[config.mk]
export PLATFORM = asap7
export DESIGN_NAME = ntt_stage_feeder
export DESIGN_NICKNAME = d
export VERILOG_FILES = /design/src/rtl/ntt_stage_feeder.sv
export SDC_FILE = /design/constraint.sdc
export NUM_CORES = 1
export LEC_CHECK = 0
export BUFFER_PORTS_ARGS = -buffer_cell BUFx2_ASAP7_75t_R
export CELL_PAD_IN_SITES_DETAIL_PLACEMENT = 1
export CELL_PAD_IN_SITES_GLOBAL_PLACEMENT = 1
export CORE_MARGIN = 0.75
export CORE_UTILIZATION = 48
export CORNER = TC
export CTS_CLUSTER_DIAMETER = 5
export DETAILED_ROUTE_END_ITERATION = 8
export GPL_TIMING_DRIVEN = 1
export PLACE_DENSITY = 0.79
export SYNTH_ARGS = -nofsm -noshare
export SYNTH_HDL_FRONTEND = slang
export SYNTH_SLANG_ARGS = --single-unit
[constraint.sdc]
# times in ps, capacitances in fF
create_clock -name clk -period 350 [get_ports clk]
set_input_delay 35 -clock clk [delete_from_list [all_inputs] [get_ports clk]]
set_output_delay 35 -clock clk [all_outputs]
set_load 2 [all_outputs]
[src/rtl/ntt_stage_feeder.sv]
// Buffered sequencer around a combinational GS butterfly: loads N coefficients, runs one NTT stage in place, unloads.
// Define NTT_FEEDER_BITREV_EN to unload in bit-reversed index order; natural order otherwise.
module ntt_stage_feeder #(
  parameter int N     = 8,
  parameter int LOG_N = 3,
  parameter int DW    = 32
) (
  input  logic               clk,
  input  logic               rst_n,
  input  logic               in_valid,
  output logic               in_ready,
  input  logic [DW-1:0]      in_data,
  input  logic               start,
  input  logic [LOG_N-1:0]   span,
  input  logic               unload,
  output logic               busy,
  output logic               done,
  output logic               err,
  output logic [LOG_N-2:0]   tw_addr,
  input  logic [DW-1:0]      tw_data,
  output logic [DW-1:0]      bf_left,
  output logic [DW-1:0]      bf_right,
  output logic [DW-1:0]      bf_w,
  input  logic [DW-1:0]      bf_even,
  input  logic [DW-1:0]      bf_odd,
  output logic               out_valid,
  input  logic               out_ready,
  output logic [DW-1:0]      out_data
);

  localparam int TW_W = LOG_N - 1;
  localparam logic [LOG_N-1:0] LAST     = LOG_N'(N - 1);
  localparam logic [LOG_N-1:0] HALF     = LOG_N'(N / 2);
  localparam logic [LOG_N-1:0] RUN_LAST = LOG_N'(N / 2 + 1);

  typedef enum logic [1:0] {S_LOAD, S_WAIT, S_RUN, S_UNLOAD} state_t;
  state_t state_q, state_d;

  logic [DW-1:0]    mem [N];
  logic [LOG_N-1:0] cnt_q;
  logic [LOG_N-1:0] span_q, sh_q, sh_d;
  logic             span_legal;
  logic [LOG_N-1:0] mask, j, li, ri, j_shift, ridx;
  logic             v1_q, v2_q;
  logic [LOG_N-1:0] li1_q, ri1_q, li2_q, ri2_q;
  logic [DW-1:0]    left1_q, right1_q;
  logic             load_fire, out_fire, issue;

  assign span_legal = (span != '0) && ((span & (span - 1'b1)) == '0) && (span <= HALF);
  assign load_fire  = in_valid && in_ready;
  assign out_fire   = out_valid && out_ready;
  assign issue      = (state_q == S_RUN) && (cnt_q < HALF);

  // Twiddle stride N/(2*span) expressed as a left shift of j.
  always_comb begin
    sh_d = '0;
    for (int unsigned i = 0; i < LOG_N; i++)
      if (span[i]) sh_d = LOG_N'(LOG_N - 1 - i);
  end

  // Span is a power of two, so k/span and k%span reduce to masking.
  assign mask    = span_q - 1'b1;
  assign j       = cnt_q & mask;
  assign li      = ((cnt_q & ~mask) << 1) | j;
  assign ri      = li + span_q;
  assign j_shift = j << sh_q;

`ifdef NTT_FEEDER_BITREV_EN
  always_comb begin
    ridx = '0;
    for (int unsigned i = 0; i < LOG_N; i++) ridx[LOG_N-1-i] = cnt_q[i];
  end
`else
  assign ridx = cnt_q;
`endif

  always_ff @(posedge clk or negedge rst_n) begin
    if (!rst_n) state_q <= S_LOAD;
    else        state_q <= state_d;
  end

  always_comb begin
    state_d = state_q;
    unique case (state_q)
      S_LOAD:   if (load_fire && cnt_q == LAST) state_d = S_WAIT;
      S_WAIT: begin
        if (start) begin
          if (span_legal) state_d = S_RUN;
        end else if (unload) begin
          state_d = S_UNLOAD;
        end
      end
      S_RUN:    if (cnt_q == RUN_LAST) state_d = S_WAIT;
      S_UNLOAD: if (out_fire && cnt_q == LAST) state_d = S_LOAD;
      default:  state_d = S_LOAD;
    endcase
  end

  always_comb begin
    in_ready  = (state_q == S_LOAD);
    busy      = (state_q == S_RUN);
    out_valid = (state_q == S_UNLOAD);
    out_data  = mem[ridx];
  end

  always_ff @(posedge clk or negedge rst_n) begin
    if (!rst_n) begin
      cnt_q    <= '0;
      span_q   <= '0;
      sh_q     <= '0;
      done     <= 1'b0;
      err      <= 1'b0;
      tw_addr  <= '0;
      bf_left  <= '0;
      bf_right <= '0;
      bf_w     <= '0;
      v1_q     <= 1'b0;
      v2_q     <= 1'b0;
      li1_q    <= '0;
      ri1_q    <= '0;
      li2_q    <= '0;
      ri2_q    <= '0;
      left1_q  <= '0;
      right1_q <= '0;
    end else begin
      done <= (state_q == S_RUN) && (cnt_q == RUN_LAST);
      err  <= (state_q == S_WAIT) && start && !span_legal;
      unique case (state_q)
        S_LOAD:   if (load_fire) cnt_q <= cnt_q + 1'b1;
        S_WAIT: begin
          cnt_q <= '0;
          if (start && span_legal) begin
            span_q <= span;
            sh_q   <= sh_d;
          end
        end
        S_RUN:    cnt_q <= (cnt_q == RUN_LAST) ? '0 : cnt_q + 1'b1;
        S_UNLOAD: if (out_fire) cnt_q <= cnt_q + 1'b1;
        default:  cnt_q <= '0;
      endcase
      // Stage 1 presents tw_addr; stage 2 aligns L/R with the registered twiddle.
      v1_q <= issue;
      if (issue) begin
        li1_q    <= li;
        ri1_q    <= ri;
        left1_q  <= mem[li];
        right1_q <= mem[ri];
        tw_addr  <= j_shift[TW_W-1:0];
      end
      v2_q <= v1_q;
      if (v1_q) begin
        li2_q    <= li1_q;
        ri2_q    <= ri1_q;
        bf_left  <= left1_q;
        bf_right <= right1_q;
        bf_w     <= tw_data;
      end
    end
  end

  always_ff @(posedge clk) begin
    if (load_fire) mem[cnt_q] <= in_data;
    if (v2_q && state_q == S_RUN) begin
      mem[li2_q] <= bf_even;
      mem[ri2_q] <= bf_odd;
    end
  end

endmodule

==> results of run 1 <==
[layout make-up]
type | count | share of cell area
clock buffer | 85 | 0.0461
clock inverter | 35 | 0.0125
inverter | 220 | 0.0184
multi-input combinational | 2566 | 0.471
sequential | 444 | 0.271
tap | 278 | 0.0151
tie | 188 | 0.0153
timing repair buffer | 760 | 0.150
[kinds of logic after synthesis]
group | share of synthesized area
AO/OA/AOI/OAI | 0.336
AND/OR/NAND/NOR | 0.238
buffers and inverters | 0.0906
flip-flops | 0.334
XOR/XNOR | 0.00110
other | 0.000100
[metal layers]
| metal | vias to the layer above | global-route usage | part of all wire |
|---|---|---|---|
| M6 | 4 | 0.000814 | 0.00081 |
| M3 | 3821 | 0.275 | 0.42 |
| M1 | 13630 | - | - |
| M7 | - | 0 | 0.00060 |
| M4 | 394 | 0.0617 | 0.16 |
| M5 | 22 | 0.0232 | 0.024 |
| M2 | 21262 | 0.440 | 0.39 |
[synth_stat cells (2+ instances only)]
| master | instances |
|---|---|
| OR4x1 | 10 |
| OAI21x1 | 39 |
| AOI21x1 | 40 |
| NOR2x1 | 268 |
| NAND2x1 | 441 |
| AND3x1 | 227 |
| DFFASRHQNx1 | 188 |
| BUFx2 | 251 |
| OA22x2 | 2 |
| AND2x2 | 54 |
| NAND2x2 | 8 |
| AO32x1 | 14 |
| AOI211x1 | 2 |
| INVx3 | 2 |
| BUFx4f | 9 |
| INVx1 | 214 |
| OA21x2 | 485 |
| BUFx12f | 3 |
| XNOR2x2 | 3 |
| INVx2 | 4 |
| OR2x2 | 41 |
| AND4x1 | 37 |
| BUFx6f | 34 |
| AO221x1 | 104 |
| AO21x2 | 8 |
| AO31x2 | 8 |
| OA211x2 | 158 |
| NAND3x1 | 7 |
| DFFHQNx1 | 256 |
| BUFx3 | 55 |
| OAI22x1 | 56 |
| AO21x1 | 470 |
| OR3x1 | 79 |
[power by group]
group	leakage, nW	internal, mW	switching, mW
registers	90.8	2.74	1.06
clock network	44.1	1.56	0.852
logic	334	4.33	3.71
[worst max-delay path, stage by stage (launching register included)]
cell	delay [ps]
DFFASRHQNx1	62
BUFx10	31
INVx6	13
BUFx12f	21
OA211x2	55
OR3x1	29
OA21x2	19
BUFx3	20
[worst max-delay path by stage]
| stage | from | end | slack [ps] | cells past startpoint |
|---|---|---|---|---|
| final | cnt_q[1] | out_data[19] | -54 | 7 |
| after global routing | cnt_q[0] | out_data[22] | -60 | 8 |
| after CTS | cnt_q[0] | out_data[31] | -53 | 7 |
| after detailed placement | cnt_q[1] | left1_q[22] | 1 | 8 |
| after global placement | cnt_q[1] | left1_q[18] | 6 | 8 |
| after floorplan | cnt_q[1] | out_data[31] | 44 | 8 |
[flip-flops by register name, summed over array words and instances, names as in the netlist, 32 cells and up]
name and flops:
mem 256, bf_left 32, bf_right 32, bf_w 32, left1_q 32, right1_q 32
[stage by stage]
stage / instances / setup WS (ps)
6_report: 4576 / -54.3
5_1_grt: 4576 / -60.4
4_1_cts: 4491 / -52.5
3_5_place_dp: 4157 / 1.23
3_3_place_gp: 4157 / 6.32
2_1_floorplan: 3769 / 44.2
[timing repair]
item	CTS	global route
setup buffers	37	54
gates resized for setup	155	151
pin swaps	43	116
gates cloned	26	35
setup endpoints to repair	38	323
hold buffers	152	1
endpoints found under the hold margin	351	1
==> impl_metrics.py, run 1 <==
metrics = {
    "clock_tree": {
        "cts_buffers": 67,
        "cts_root_buf": "BUFx8",
        "cts_tree": "built",
        "ctsHtreeMaxLevel": 3,
        "clock-sinks": 444,
        "clockBufferDepth": 3,
        "clock_latency_ps": 99,
        "clk_pin_slew_ps": 12,
    },
    "sta": {
        "period_share": 1.16,
        "drv_slew": 0,
        "whs_ps": 8.44,
        "finalCriticalPeriod_ps": 404,
        "finalSetupViolCount": 96,
        "worst_slew_pin_slew_ps": 262,
        "slew_headroom": 0.183,
        "setup_tns_ps": -2920,
        "hold_viol_final": 0,
        "max_freq_mhz": 2470,
        "finalClockSkew_ps": 10.6,
        "rsz0062_at_grt": "true",
        "post-route-worst-setup-slack_ps": -54.3,
    },
    "die": {
        "die_x_um": 31.7,
        "design.die.area_mm2": 0.00100,
        "initial_core_util": 0.484,
        "fp-row-count": 111,
        "io_pins": 272,
        "die_h_um": 31.7,
        "core_um2": 903,
    },
    "yosys": {
        "synth_cell_type_count": 38,
        "synth_largest_area_cell": "DFFHQNx1",
        "synth_warnings": 1,
        "synth_top_cells_by_area": "DFFHQNx1 (17%), DFFASRHQNx1 (16%), OA21x2 (11%)",
        "synthArstFlopShare": 0.423,
        "synthesis.instances": 3582,
        "synth_ff_type": "DFFHQNx1",
        "ys_seq_elements": 444,
        "synth_top_cell_area_share": 0.171,
        "synthesis.area_um2": 437,
        "syn_avg_cell_area_um2": 0.122,
        "synth-seq-area-share": 0.334,
    },
    "outcome": {
        "status": "complete, but fails checks",
        "violations": "setup timing",
    },
    "routing": {
        "routed-wl-m4_um": 2350,
        "wl_per_cell_um": 3.25,
        "routed_wl_um": 14900,
        "ant_nets": 0,
        "via_count": 39133,
        "vias_per_cell": 8.55,
        "route.m3.wl_um": 6270,
        "wl_m2_um": 5880,
        "drc": 0,
        "drt_first_iter_violations": 1248,
        "drtPass1Iterations": 5,
    },
    "setup_path": {
        "critPathKind": "reg2out",
        "reg2reg_from": "cnt_q[0]",
        "rr_worst_depth": 11,
        "cp.arrival_ps": 369,
        "critPathRequiredTime_ps": 315,
        "r2r_slack_ps": -39,
        "r2r-end": "right1_q[16]",
        "crit_fanout": 25,
        "cp-start-kind": "flip-flop",
        "critPathCaptureType": "primary output",
    },
    "worst_hold_path": {
        "min_delay_path_depth": 5,
        "holdCritPathClass": "in2reg",
        "hold_path.startpoint": "tw_data[23]",
        "hold_end": "bf_w[23]",
    },
    "finish": {
        "register_area_um2": 146,
        "multiInputGateArea_um2": 253,
        "antenna_cells": 0,
        "drive_gt1_frac": 0.393,
        "fin_area_um2": 538,
        "syn2layout_area_growth_pct": 23.0,
        "layout_common_cells": "OA21x2 (485), AO21x1 (470), NAND2x1 (431)",
        "utilization": 0.596,
        "nNetsFinal": 4384,
        "layout.cells.most_common": "OA21x2",
        "fillers": 6639,
    },
    "global_route": {
        "first_global_vias": 32678,
        "grt_start_max_net_pins": 104,
        "track_usage": 0.162,
        "grt_overflow": 0,
        "grt_first_pass_wirelength_um": 20200,
    },
    "pwr": {
        "p_leak_nw": 469,
        "ir_drop_mv": 8.91,
        "power.total_mw": 14.3,
        "powerDensity_mw_per_mm2": 26500,
    },
    "job": {
        "drv_cap": 0,
    },
    "place": {
        "gp_congestion": 0.604,
        "dpl_cell_area_um2": 467,
        "port_buffers": 271,
        "hpwl_um": 9830,
    },
}
Note: power is estimated with default switching activity, not from simulation.
==> inputs of run 2 (changes only) <==
Settings changed: PLACE_DENSITY 0.79 to not set, PLACE_DENSITY_LB_ADDON set to 0.1.
==> run 2 against run 1 <==
Net effect:
- the flow still finishes with violations (setup timing)
- combinational power up 2%
- fmax down 3.1%
- global-route usage up 0.26 points
- core utilization up 1.0 points
- wire length up 4.5%
- die area unchanged
- sequential share of layout area down 0.47 points
- worst hold slack worse by 0.97 ps
- final cell count up 1.1%
==> impl_metrics.py, run 2 (same netlist as run 1, synthesis figures left out) <==
metrics = {
    "sta": {
        "drv_slew": 0,
        "hold_viol_final": 0,
        "finalSetupViolCount": 147,
        "slew_headroom": 0.119,
        "finalCriticalPeriod_ps": 417,
        "period_share": 1.19,
        "finalClockSkew_ps": 11.5,
        "rsz0062_at_grt": "true",
        "post-route-worst-setup-slack_ps": -67.1,
        "max_freq_mhz": 2400,
        "worst_slew_pin_slew_ps": 282,
    },
    "clock_tree": {
        "clock_latency_ps": 101,
        "cts_tree": "built",
        "clock-sinks": 444,
        "clockBufferDepth": 3,
        "clk_pin_slew_ps": 13,
        "ctsHtreeMaxLevel": 3,
        "cts_buffers": 67,
        "cts_root_buf": "BUFx8",
    },
    "pwr": {
        "ir_drop_mv": 9.16,
        "powerDensity_mw_per_mm2": 26200,
        "p_leak_nw": 491,
    },
    "routing": {
        "ant_nets": 0,
        "vias_per_cell": 8.50,
        "drt_first_iter_violations": 1093,
        "drtPass1Iterations": 5,
        "wl_per_cell_um": 3.36,
        "via_count": 39330,
        "drc": 0,
        "routed_wl_um": 15500,
    },
    "global_route": {
        "first_global_vias": 33218,
        "grt_first_pass_wirelength_um": 20400,
        "grt_start_max_net_pins": 97,
        "track_usage": 0.164,
        "grt_overflow": 0,
    },
    "place": {
        "port_buffers": 271,
        "dp_cells": 4148,
        "hpwl_um": 10200,
        "place_ws_ps": -1.66,
        "dpl_cell_area_um2": 467,
        "gp_congestion": 0.626,
    },
    "die": {
        "initial_core_util": 0.484,
        "design.die.area_mm2": 0.00100,
        "core_um2": 903,
        "die_x_um": 31.7,
        "io_pins": 272,
        "die_h_um": 31.7,
        "fp-row-count": 111,
    },
    "setup_path": {
        "critPathRequiredTime_ps": 315,
        "crit_fanout": 6,
        "cp.arrival_ps": 382,
        "cp-start-kind": "flip-flop",
        "critPathCapture": "out_data[22]",
        "r2r-end": "right1_q[3]",
        "critPathCaptureType": "primary output",
        "critPathKind": "reg2out",
        "rr_worst_depth": 11,
        "r2r_slack_ps": -37,
        "startpoint": "cnt_q[0]",
        "reg2reg_from": "cnt_q[1]",
    },
    "finish": {
        "top_register": "mem",
        "nNetsFinal": 4435,
        "layout.cells.most_common": "OA21x2",
        "layout_common_cells": "OA21x2 (485), AO21x1 (466), NAND2x1 (432)",
        "drive_gt1_frac": 0.408,
        "syn2layout_area_growth_pct": 25.2,
        "antenna_cells": 0,
        "stdcell_count": 4625,
        "largest_reg_flops": 256,
        "fin_area_um2": 548,
    },
    "outcome": {
        "status": "complete, but fails checks",
        "violations": "setup timing",
    },
    "job": {
        "drv_cap": 0,
    },
    "worst_hold_path": {
        "holdCritPathClass": "in2reg",
    },
}
==> run 2: worst min-delay path by stage <==
stage	cells after the start	slack [ps]	start	to
CTS	5	0.06	tw_data[30]	bf_w[30]
global route	5	2	tw_data[22]	bf_w[22]
detailed placement	1	47	rst_n	bf_w[29]
finish	5	7	tw_data[13]	bf_w[13]
global placement	1	48	rst_n	bf_w[27]
floorplan	0	14	rst_n	bf_left[0]
==> run 2: through the flow <==
step / setup TNS [ps] / hold WS, ps / util / total power, mW
after detailed placement: -1.66 / 47.1 / 0.517 / 10.5
after global routing: -3899 / 1.99 / 0.606 / 14.6
after CTS: -2129 / 0.0604 / 0.573 / 13.3
after floorplan: 0 / 13.8 / - / 9.13
final: -3349 / 7.47 / 0.606 / 14.3
after global placement: -0.956 / 48.0 / 0.517 / 10.4
==> run 2: where the power goes <==
part           switching [mW]  internal, mW  total, mW
Sequential               1.07          2.74       3.81
Combinational            3.77          4.42       8.19
Clock                   0.845          1.48       2.33
Total                    5.69          8.64       14.3
==> run 2: layout make-up <==
type | instances | area, um2
inverter | 220 | 10.0
clock buffer | 86 | 23.6
timing repair inverter | 1 | 0.146
fill | 6628 | 355
timing repair buffer | 807 | 89.4
multi-input combinational | 2569 | 256
tie | 188 | 8.22
clock inverter | 32 | 6.30
sequential | 444 | 146
tap | 278 | 8.11
==> run 2: routing by layer <==
layer	vias up	GRT usage	wire (um)
M1	13741	-	-
M2	21573	0.430	5890
M3	3629	0.286	6820
M4	380	0.0752	2450
M5	7	0.0197	372
M6	0	0	8
M7	-	0	0
==> run 2: timing repair <==
| item | in CTS | in global routing |
|---|---|---|
| gates resized for setup | 104 | 317 |
| pin swaps | 14 | 117 |
| hold buffers | 157 | 0 |
| endpoints found under the setup margin | 71 | 341 |
| hold endpoints to repair | 349 | 0 |
| setup buffers | 32 | 79 |
| cloned | 14 | 81 |
==> run 2: critical path, cell delays in order (launching register included) <==
cell         delay (ps)
DFFASRHQNx1          65
BUFx6f               29
BUFx16f              25
BUFx4                33
NAND2x1              10
OA211x2              37
OR3x1                29
OA21x2               22
BUFx2                25
==> inputs of run 3 (changes only) <==
Settings changed: BUFFER_PORTS_ARGS -buffer_cell BUFx2_ASAP7_75t_R to -buffer_cell BUFx4_ASAP7_75t_R, CTS_CLUSTER_DIAMETER 5 to not set.
==> run 3 against run 2 <==
Net effect:
- critical path depth up 1
- the flow still finishes with violations (setup timing)
- non-clock buffer count is 26 lower
- highest routed layer unchanged
- via count shrank 1.4%
- critical path type unchanged
- clock skew increased by 2.9 ps
==> impl_metrics.py, run 3 (same netlist as run 1, synthesis figures left out) <==
metrics = {
    "routing": {
        "via_count": 38767,
        "vias_per_cell": 8.57,
        "routed_wl_um": 15100,
        "drtPass1Iterations": 7,
        "drt_first_iter_violations": 1266,
        "drc": 0,
        "wl_per_cell_um": 3.34,
        "ant_nets": 0,
    },
    "outcome": {
        "violations": "setup timing",
        "status": "complete, but fails checks",
    },
    "sta": {
        "rsz0062_at_grt": "true",
        "slew_headroom": 0.418,
        "max_freq_mhz": 2410,
        "post-route-worst-setup-slack_ps": -64.1,
        "setup_tns_ps": -4751,
        "hold_viol_final": 0,
        "finalCriticalPeriod_ps": 414,
        "finalClockSkew_ps": 14.4,
        "period_share": 1.18,
        "whs_ps": 6.59,
        "drv_slew": 0,
        "worst_slew_pin_slew_ps": 186,
        "finalSetupViolCount": 184,
    },
    "setup_path": {
        "cp.arrival_ps": 379,
        "path_cells": "BUFx3 -> BUFx12f -> BUFx12f -> BUFx12f -> NAND2x1 -> OA211x2 -> OR3x1 -> OA21x2 -> BUFx6f",
        "crit_fanout": 8,
        "cpMostUsedCell": "BUFx12f",
        "cp-start-kind": "flip-flop",
        "critPathRequiredTime_ps": 315,
        "path_buf_inv": 5,
        "critical-path-slowest-cell": "DFFASRHQNx1",
        "critPathKind": "reg2out",
        "critPathCaptureType": "primary output",
        "slowest_delay_ps": 66,
        "cp_top_family": "buffers and inverters",
    },
    "clock_tree": {
        "cts_buffers": 26,
        "cts_tree": "built",
        "clock-sinks": 444,
        "ctsHtreeMaxLevel": 1,
        "cts_root_buf": "BUFx8",
        "clockBufferDepth": 3,
        "clock_latency_ps": 105,
        "clk_pin_slew_ps": 17,
    },
    "finish": {
        "drive_gt1_frac": 0.392,
        "layout_common_cells": "OA21x2 (485), AO21x1 (470), NAND2x1 (420)",
        "nNetsFinal": 4365,
        "antenna_cells": 0,
        "top_register": "mem",
        "register_area_um2": 146,
        "syn2layout_area_growth_pct": 20.9,
        "largest_reg_flops": 256,
        "multiInputGateArea_um2": 255,
        "layout.cells.most_common": "OA21x2",
        "fin_area_um2": 529,
        "fillers": 6538,
    },
    "die": {
        "design.die.area_mm2": 0.00100,
        "die_h_um": 31.7,
        "core_um2": 903,
        "fp-row-count": 111,
        "initial_core_util": 0.484,
        "die_x_um": 31.7,
        "io_pins": 272,
    },
    "place": {
        "dpl_cell_area_um2": 475,
        "port_buffers": 271,
        "gp_congestion": 0.632,
        "hpwl_um": 10300,
    },
    "job": {
        "drv_cap": 0,
    },
    "pwr": {
        "powerDensity_mw_per_mm2": 25000,
        "p_leak_nw": 460,
        "power.total_mw": 13.2,
        "ir_drop_mv": 7.78,
    },
    "global_route": {
        "grt_overflow": 0,
        "grt_first_pass_wirelength_um": 20900,
        "track_usage": 0.168,
        "first_global_vias": 33570,
        "grt_start_max_net_pins": 97,
    },
    "worst_hold_path": {
        "holdCritPathClass": "in2reg",
    },
}
## run 3: worst reg2reg max path: stages (launching register included)
cell and delay [ps]:
DFFASRHQNx1 66, BUFx3 30, BUFx12f 22, BUFx6f 20, BUFx12f 17, NOR2x2 13
OAI21x1 45, NAND2x2 27, BUFx3 26, BUFx6f 21, BUFx12f 24, AO221x1 30
AO21x1 26, OAI22x1 16
## run 3: power breakdown
group	internal (mW)	switching, mW
combinational	4.55	3.69
clock	0.577	0.572
sequential	2.73	1.11
## run 3: per-layer routing
layer  part of all wire  vias up  GRT usage  wire length (um)
M6              0.00059        0          0                 9
M4                 0.17      361     0.0769              2600
M5                0.022       12     0.0191               330
M2                 0.39    21039      0.444              5840
M1                    -    13559          -                 -
M3                 0.42     3796      0.290              6360
M7                    0        -          0                 0
## run 3: stage by stage
stage	setup slack [ps]	util	instances
3_3_place_gp	1.65	0.526	4156
2_1_floorplan	44.2	-	3769
4_1_cts	-67.5	0.565	4427
5_1_grt	-77.3	0.586	4526
3_5_place_dp	-4.15	0.526	4156
6_report	-64.1	0.586	4526
## run 3: area by class of cell
cell class,count,area share
clock buffers,35,0.0176
clock inverters,13,0.00342
inverters,220,0.0188
multi-input cells,2567,0.482
flip-flops and latches,444,0.276
well taps,278,0.0153
tie cells,188,0.0155
repair buffers,781,0.171
## run 3: what timing repair did
item	in CTS	in global routing
pin swaps	33	86
setup buffers	29	55
hold endpoints to repair	365	0
hold buffers	170	0
gates cloned	24	50
setup endpoints to repair	86	192
## run 3: final timing paths
path                                from           end  slack [ps]  depth (start not counted)
min in group asynchronous          rst_n   bf_left[13]           8                          5
worst min register to register  li1_q[1]      li2_q[1]          55                          1
max in group asynchronous          rst_n   left1_q[24]         266                          5
worst max register to register  cnt_q[1]   left1_q[20]         -56                         13
worst min-delay path             span[0]     span_q[0]           7                          5
worst max-delay path            cnt_q[1]  out_data[31]         -64                          9
